File: src/rtl/rc_pulse_capture.sv
// ---------------------------------------------------------------------------
// rc_pulse_capture : measures RC receiver pulse widths, flags out-of-range
//                    pulses and reports loss of signal.
// Revision 1.0
// ---------------------------------------------------------------------------
`default_nettype none

module rc_pulse_capture #(
  parameter int MIN_WIDTH = 800,
  parameter int MAX_WIDTH = 2200,
  parameter int TIMEOUT   = 25000
) (
  input  logic        clock_i,
  input  logic        reset_n_i,
  input  logic        enable_i,
  input  logic        pwm_i,
  output logic [11:0] width_o,
  output logic        valid_o,
  output logic        error_o,
  output logic        signal_lost_o
);

  localparam logic [11:0] MIN_W   = 12'(MIN_WIDTH);
  localparam logic [11:0] MAX_W   = 12'(MAX_WIDTH);
  localparam logic [11:0] CNT_MAX = 12'hFFF;
  localparam logic [14:0] TO_VAL  = 15'(TIMEOUT);

  typedef enum logic {IDLE = 1'b0, HIGH = 1'b1} state_t;

  state_t      state, state_next;
  logic        sync1, sync2, prev;
  logic [1:0]  fill;
  logic        armed;
  logic [11:0] width_cnt, width_cnt_next;
  logic [11:0] width_next;
  logic        valid_next, error_next;
  logic [14:0] timeout_cnt, timeout_cnt_next;
  logic        rise, fall;

  // A rise is only trusted once the pin has been seen low after reset, so a
  // pulse already in progress at reset release is never measured.
  assign rise = sync2 & ~prev & armed;
  assign fall = ~sync2 & prev;

  always_ff @(posedge clock_i or negedge reset_n_i) begin
    if (!reset_n_i) begin
      sync1       <= 1'b0;
      sync2       <= 1'b0;
      prev        <= 1'b0;
      fill        <= 2'b00;
      armed       <= 1'b0;
      state       <= IDLE;
      width_cnt   <= 12'd0;
      width_o     <= 12'd0;
      valid_o     <= 1'b0;
      error_o     <= 1'b0;
      timeout_cnt <= TO_VAL;
    end else begin
      sync1       <= pwm_i;
      sync2       <= sync1;
      prev        <= sync2;
      fill        <= {fill[0], 1'b1};
      armed       <= armed | (fill[1] & ~sync2);
      state       <= state_next;
      width_cnt   <= width_cnt_next;
      width_o     <= width_next;
      valid_o     <= valid_next;
      error_o     <= error_next;
      timeout_cnt <= timeout_cnt_next;
    end
  end

  always_comb begin
    state_next     = state;
    width_cnt_next = width_cnt;
    width_next     = width_o;
    valid_next     = 1'b0;
    error_next     = 1'b0;
    if (!enable_i) begin
      state_next     = IDLE;
      width_cnt_next = 12'd0;
    end else begin
      case (state)
        IDLE: begin
          if (rise) begin
            state_next     = HIGH;
            width_cnt_next = 12'd1;
          end
        end
        HIGH: begin
          if (fall) begin
            state_next = IDLE;
            if (width_cnt >= MIN_W && width_cnt <= MAX_W) begin
              valid_next = 1'b1;
              width_next = width_cnt;
            end else begin
              error_next = 1'b1;
            end
          end else if (width_cnt != CNT_MAX) begin
            width_cnt_next = width_cnt + 12'd1;
          end
        end
        default: state_next = IDLE;
      endcase
    end

    // Cleared together with the valid strobe so signal_lost drops that cycle.
    if (valid_next)
      timeout_cnt_next = 15'd0;
    else if (timeout_cnt == TO_VAL)
      timeout_cnt_next = timeout_cnt;
    else
      timeout_cnt_next = timeout_cnt + 15'd1;
  end

  assign signal_lost_o = (timeout_cnt == TO_VAL);

endmodule

`default_nettype wire

File: config.mk
export PLATFORM = asap7
export DESIGN_NAME = rc_pulse_capture
export DESIGN_NICKNAME = d
export VERILOG_FILES = /design/src/rtl/rc_pulse_capture.sv
export SDC_FILE = /design/constraint.sdc
export NUM_CORES = 1
export LEC_CHECK = 0
export BUFFER_PORTS_ARGS = -buffer_cell BUFx3_ASAP7_75t_R
export CORE_MARGIN = 1.2
export CORE_UTILIZATION = 39
export CORNER = BC
export DETAILED_ROUTE_END_ITERATION = 7
export MAX_ROUTING_LAYER = M5
export SLEW_MARGIN = 15
export SYNTH_ARGS = -nofsm -noshare
export SYNTH_HDL_FRONTEND = slang
export SYNTH_SLANG_ARGS = --single-unit
File: constraint.sdc
# times in ps, capacitances in fF
create_clock -name clock_i -period 210 [get_ports clock_i]
set_clock_uncertainty 10 [all_clocks]
set_input_delay 42 -clock clock_i [delete_from_list [all_inputs] [get_ports clock_i]]
set_output_delay 42 -clock clock_i [all_outputs]
set_load 10 [all_outputs]
==> metrics.cfg, run 1 <==
[worst_setup_path]
ff2ff_path_depth=4
critPathKind=reg2out
cp-end-kind=output pin
crit_required_ps=158
crit_path_max_fanout=2
start_kind=flop
cp_data_arrival_time_ps=181

[cts]
clk_pin_slew_ps=36
cts-root-buf=BUFx2
clock_sinks=48
htreeDepth=2
cts_max_path_buffers=2
insertion_delay_ps=44
cts_buffers=5
cts_tree=done

[cells_and_area]
seq_area_um2=18.2
nFillCells=568
diodes=0
layout.nets=382
final_layout_size_suffix_gt1_share_pct=30.9
final_util_pct=47.9
multiInputGateArea_um2=21.5
area_growth_pct=19.0

[logic_synthesis]
postSynthCellCount=292
ys_ff_latch=48
yosys.cell_count.top_type=DFFASRHQNx1
synth.cells.most_frequent=DFFASRHQNx1, INVx1, BUFx2, AND3x1, OA211x2
synth_top_area_share_pct=42.0
ys.flop_type=DFFASRHQNx1
synthTopCellsByArea=DFFASRHQNx1, AOI211x1, BUFx2
yosysTopAreaCell=DFFASRHQNx1
synth_cell_types=34
yosysSeqAreaShare_pct=42.0
netlist_area_um2=43.3
yosys_warnings=1
syn_area_per_cell_um2=0.148
synthArstFlopShare_pct=100

[sta]
hold_ws_ps=-0.854
hold_viol=1
fin_crit_sh_pct=111
maxSlewViolCount=0
fin_setup_tns_ps=-22.7
setup_violations=1
fin_ws_ps=-22.7
max_slew.worst_pin.slew_ps=105
rsz0062_at_grt=true
fin_crit_ps=233
max_slew_margin_pct=67.3
timing.fmax_ghz=4.30

[global_route]
grt_usage_pct=8.19
grt_pass1_wl_um=1400
first_global_vias=2941
grt_start_max_net_pins=37
grt.overflow.total=0

[floorplan]
start_util_pct=40.3
rows=38
die_w_um=12.9
dieArea_um2=167
die_y_um=12.9
core_um2=107
ios=19

[route]
drt_pass1_iterations=4
drt_wl_total_um=831
wl_per_cell_um=1.83
num_vias=3215
via_per_inst=7.07
drcViolationCount=0
first_iter_violations=84
drtAntennaViolNets=0

[flow_run]
maxCapViolCount=0

[pwr]
powerDensity_mw_per_mm2=10200
peakVddDrop_mv=4.08
leakage_nw=28.5

[run_status]
status=complete, but fails checks
failed_checks=negative hold slack, negative setup slack

[placement]
portBuffers=18
dpl.hpwl_um=604
place.gp.congestion=0.566

[hold_path]
hp-class=in2async

registers in the layout, indices dropped and copies added (netlist names):
register,flops
state,1
armed,1
width_o,12
valid_o,1
timeout_cnt,15
sync1,1
error_o,1
prev,1
width_cnt,12
sync2,1
fill,2
path summary, 6_finish.rpt:
| check | to | slack, ps | startpoint |
|---|---|---|---|
| min | width_o[6] | -0.9 | reset_n_i |
| max | signal_lost_o | -23 | timeout_cnt[11] |
| min reg2reg | fill[1] | 22 | fill[0] |
| max in group asynchronous | timeout_cnt[7] | 132 | reset_n_i |
| max reg2reg | width_cnt[9] | 9 | width_cnt[9] |
| min in group clock_i | sync1 | 7 | pwm_i |
critical path, cell delays in order, from the launching register on:
cell         delay, ps
DFFASRHQNx1         50
AND4x1              24
AND4x2              25
NAND3x1              9
INVx1               10
BUFx6f              17
cell families (layout without fill, tap and decap cells):
family	count (synthesis)	after routing	share of synthesized area, %
simple gates	85	85	20.5
other cells	1	49	0.101
xor+xnor	6	6	2.22
compound gates	92	92	27.1
buf+inv	60	99	8.05
flops	48	48	42.0
metrics by stage:
| stage | std cells | hold WS [ps] | setup slack [ps] | area (µm²) | power (mW) |
|---|---|---|---|---|---|
| 6_report | 455 | -0.854 | -22.7 | 51.5 | 0.524 |
| 5_1_grt | 455 | 1.95 | -32.3 | 51.5 | 0.544 |
| 4_1_cts | 454 | 4.35 | -23.9 | 51.3 | 0.527 |
| 3_5_place_dp | 440 | 21.5 | 11.8 | 50.2 | 0.362 |
| 3_3_place_gp | 440 | 21.0 | 11.3 | 50.2 | 0.362 |
| 2_1_floorplan | 340 | 6.21 | -0.152 | 45.4 | 0.339 |
where the power goes:
| part | internal, mW | total (mW) | leakage, nW | switching, mW |
|---|---|---|---|---|
| clock | 0.0435 | 0.167 | 0.413 | 0.123 |
| sequential | 0.248 | 0.258 | 5.38 | 0.0101 |
| combinational | 0.0375 | 0.0988 | 22.7 | 0.0613 |
| total | 0.329 | 0.524 | 28.5 | 0.195 |
per-layer routing:
metal | up-vias | GRT usage, % | routed length, µm
M7 | - | - | 0
M6 | 0 | - | 0
M5 | 0 | 1.31 | 11
M4 | 13 | 1.56 | 48
M3 | 138 | 12.0 | 402
M2 | 1846 | 15.9 | 368
M1 | 1218 | - | -
final cells by class:
type	instances	share of cell area, %
Multi-Input combinational cell	183	41.9
Clock inverter	3	0.510
Tap cell	76	4.30
Sequential cell	48	35.3
Tie cell	49	4.16
Timing Repair Buffer	58	10.3
Inverter	33	2.80
Clock buffer	5	0.708
what timing repair did:
| action | in CTS | in global routing |
|---|---|---|
| setup endpoints to repair | 1 | 3 |
| setup buffers | 2 | 1 |
| pin swaps | 3 | 1 |
| hold buffers | 4 | 0 |
| endpoints found under the hold margin | 31 | 0 |
| resized for setup | 2 | 0 |
cells in the final DEF, fill, tap and decap left out, drive strengths merged, types with 10 or more instances in the layout:
master / n
DFFASRHQN: 48
AND5: 12
OAI21: 12
AOI21: 15
AO32: 11
AOI211: 11
OR4: 15
TIEHI: 49
OA21: 10
AND3: 17
INV: 36
OA211: 16
BUF: 63
(Power assumes the default switching activity.)
==> run 2: changes to the inputs <==
ABC_AREA = 1   (was unset)
==> metrics.cfg, run 2 <==
[cts]
clk_pin_slew_ps=31
cts_max_path_buffers=2
cts_buffers=5
cts_tree=done
insertion_delay_ps=43
cts-root-buf=BUFx2
clock_sinks=48
htreeDepth=2

[route]
wl_per_cell_um=1.40
num_vias=2657
via_per_inst=5.46
drtAntennaViolNets=0
first_iter_violations=34
drt_pass1_iterations=3
drcViolationCount=0
drt_wl_total_um=684

[placement]
place_inst=458
dpl.hpwl_um=515
portBuffers=18
postPlaceCellArea_um2=49.4
place.gp.congestion=0.581

[logic_synthesis]
ys_ff_latch=48
postSynthCellCount=303
synthTopCellsByArea=DFFASRHQNx1, NAND2x1, OAI21x1
synth_top_area_share_pct=42.8
syn_area_per_cell_um2=0.140
yosysTopAreaCell=DFFASRHQNx1
yosys.cell_count.top_type=NAND2x1
synth.cells.most_frequent=NAND2x1, DFFASRHQNx1, INVx1, OAI21x1, NOR2x1
synth_cell_types=27
ys.flop_type=DFFASRHQNx1
yosysSeqAreaShare_pct=42.8
netlist_area_um2=42.5
yosys_warnings=1
synthArstFlopShare_pct=100

[cells_and_area]
final_layout_size_suffix_gt1_share_pct=29.0
layout.nets=414
layout_common_cells=NAND2x1, BUFx3, TIEHIx1, DFFASRHQNx1, INVx1
largest_reg_flops=15
design_area_um2=52.2
area_growth_pct=22.8
seq_area_um2=18.2
diodes=0
final_util_pct=49.1
multiInputGateArea_um2=20.5
fin_cells=487
top_register=timeout_cnt
reg_top3=timeout_cnt (15), width_cnt (12), width_o (12)
layout_commonest_cell=NAND2x1
nFillCells=578

[worst_setup_path]
ff2ff_setup_slack_ps=5
path_cells=INVx1, AND4x1, AND4x1, BUFx6f
cp_common_cell=AND4x1
cp_data_arrival_time_ps=168
cpPeakStageDelay_ps=48
slowest_stage=DFFASRHQNx1
cp-end-kind=output pin
crit_path_max_fanout=2
crit_required_ps=158
critPathKind=reg2out
start_kind=flop

[pwr]
peakVddDrop_mv=3.34
powerDensity_mw_per_mm2=8740
leakage_nw=28.6

[global_route]
grt.overflow.total=0
grt_start_max_net_pins=36
grt_pass1_wl_um=1170
grt_usage_pct=7.07
first_global_vias=2559

[floorplan]
dieArea_um2=165
die_y_um=12.8
ios=19
start_util_pct=39.9
core_um2=106
rows=38
die_w_um=12.8

[sta]
setup_violations=1
fin_crit_ps=220
maxSlewViolCount=0
hold_viol=0
max_slew.worst_pin.slew_ps=88.3
fin_crit_sh_pct=105
fin_setup_tns_ps=-10.4
max_slew_margin_pct=72.4
rsz0062_at_grt=true
timing.fmax_ghz=4.54
fin_ws_ps=-10.4

[run_status]
failed_checks=negative setup slack
status=complete, but fails checks

[flow_run]
maxCapViolCount=0

[hold_path]
hp-class=in2async

[run 2: cells by family (layout without fill, tap and decap cells)]
logic type | after synthesis | in the layout | share of synthesized area [%]
AND/OR/NAND/NOR | 134 | 134 | 32.6
XOR/XNOR | 5 | 5 | 1.89
AO/OA/AOI/OAI | 50 | 50 | 13.5
buffers and inverters | 65 | 125 | 9.06
other | 1 | 49 | 0.103
flip-flops | 48 | 48 | 42.8
[run 2: per-stage QoR]
stage	setup slack [ps]	hold WS [ps]	total power, mW
after floorplan	-0.227	6.21	0.254
after global placement	8.21	21.0	0.270
after detailed placement	4.33	21.6	0.270
after CTS	-12.7	5.96	0.461
after global routing	-18.8	5.23	0.473
final	-10.4	4.21	0.456
[run 2: cell type report]
type	count	area share, %
clock buffer	7	1.37
timing repair buffer	63	11.3
multi-input combinational	189	39.2
sequential	48	34.9
clock inverter	1	0.140
tie	49	4.11
tap	76	4.25
inverter	54	4.72
[run 2: critical path, delay by kind of cell (launching register included)]
kind / cells / cell delay [ps]
flops: 1 / 48
simple gates: 2 / 48
buf+inv: 2 / 31
[run 2: repair_timing]
action / CTS / global route
setup endpoints to repair: 4 / 21
endpoints found under the hold margin: 30 / 0
resized for setup: 2 / 1
setup buffers: 6 / 11
hold buffers: 4 / 0
pin swaps: 2 / 8
[run 2: worst paths after layout]
check,to,start,depth (start not counted)
worst max register to register,timeout_cnt[8],timeout_cnt[0],8
worst min register to register,sync2,sync1,1
max in group asynchronous,width_cnt[0],reset_n_i,3
worst max-delay path,signal_lost_o,timeout_cnt[7],4
min in group clock_i,sync1,pwm_i,3
worst min-delay path,timeout_cnt[11],reset_n_i,2
[run 2: metal layers]
layer	vias to the layer above	global-route usage (%)	routed length, µm
M1	1090	-	-
M2	1476	12.6	291
M3	73	11.0	341
M4	18	1.40	34
M5	0	1.47	17
M6	0	-	0
M7	-	-	0
[run 2: power by group]
part | leakage, nW | internal [mW] | switching [mW] | total [mW]
clock | 0.571 | 0.0782 | 0.113 | 0.191
combinational | 23.0 | 0.0169 | 0.0381 | 0.0550
sequential | 4.98 | 0.207 | 0.00303 | 0.210
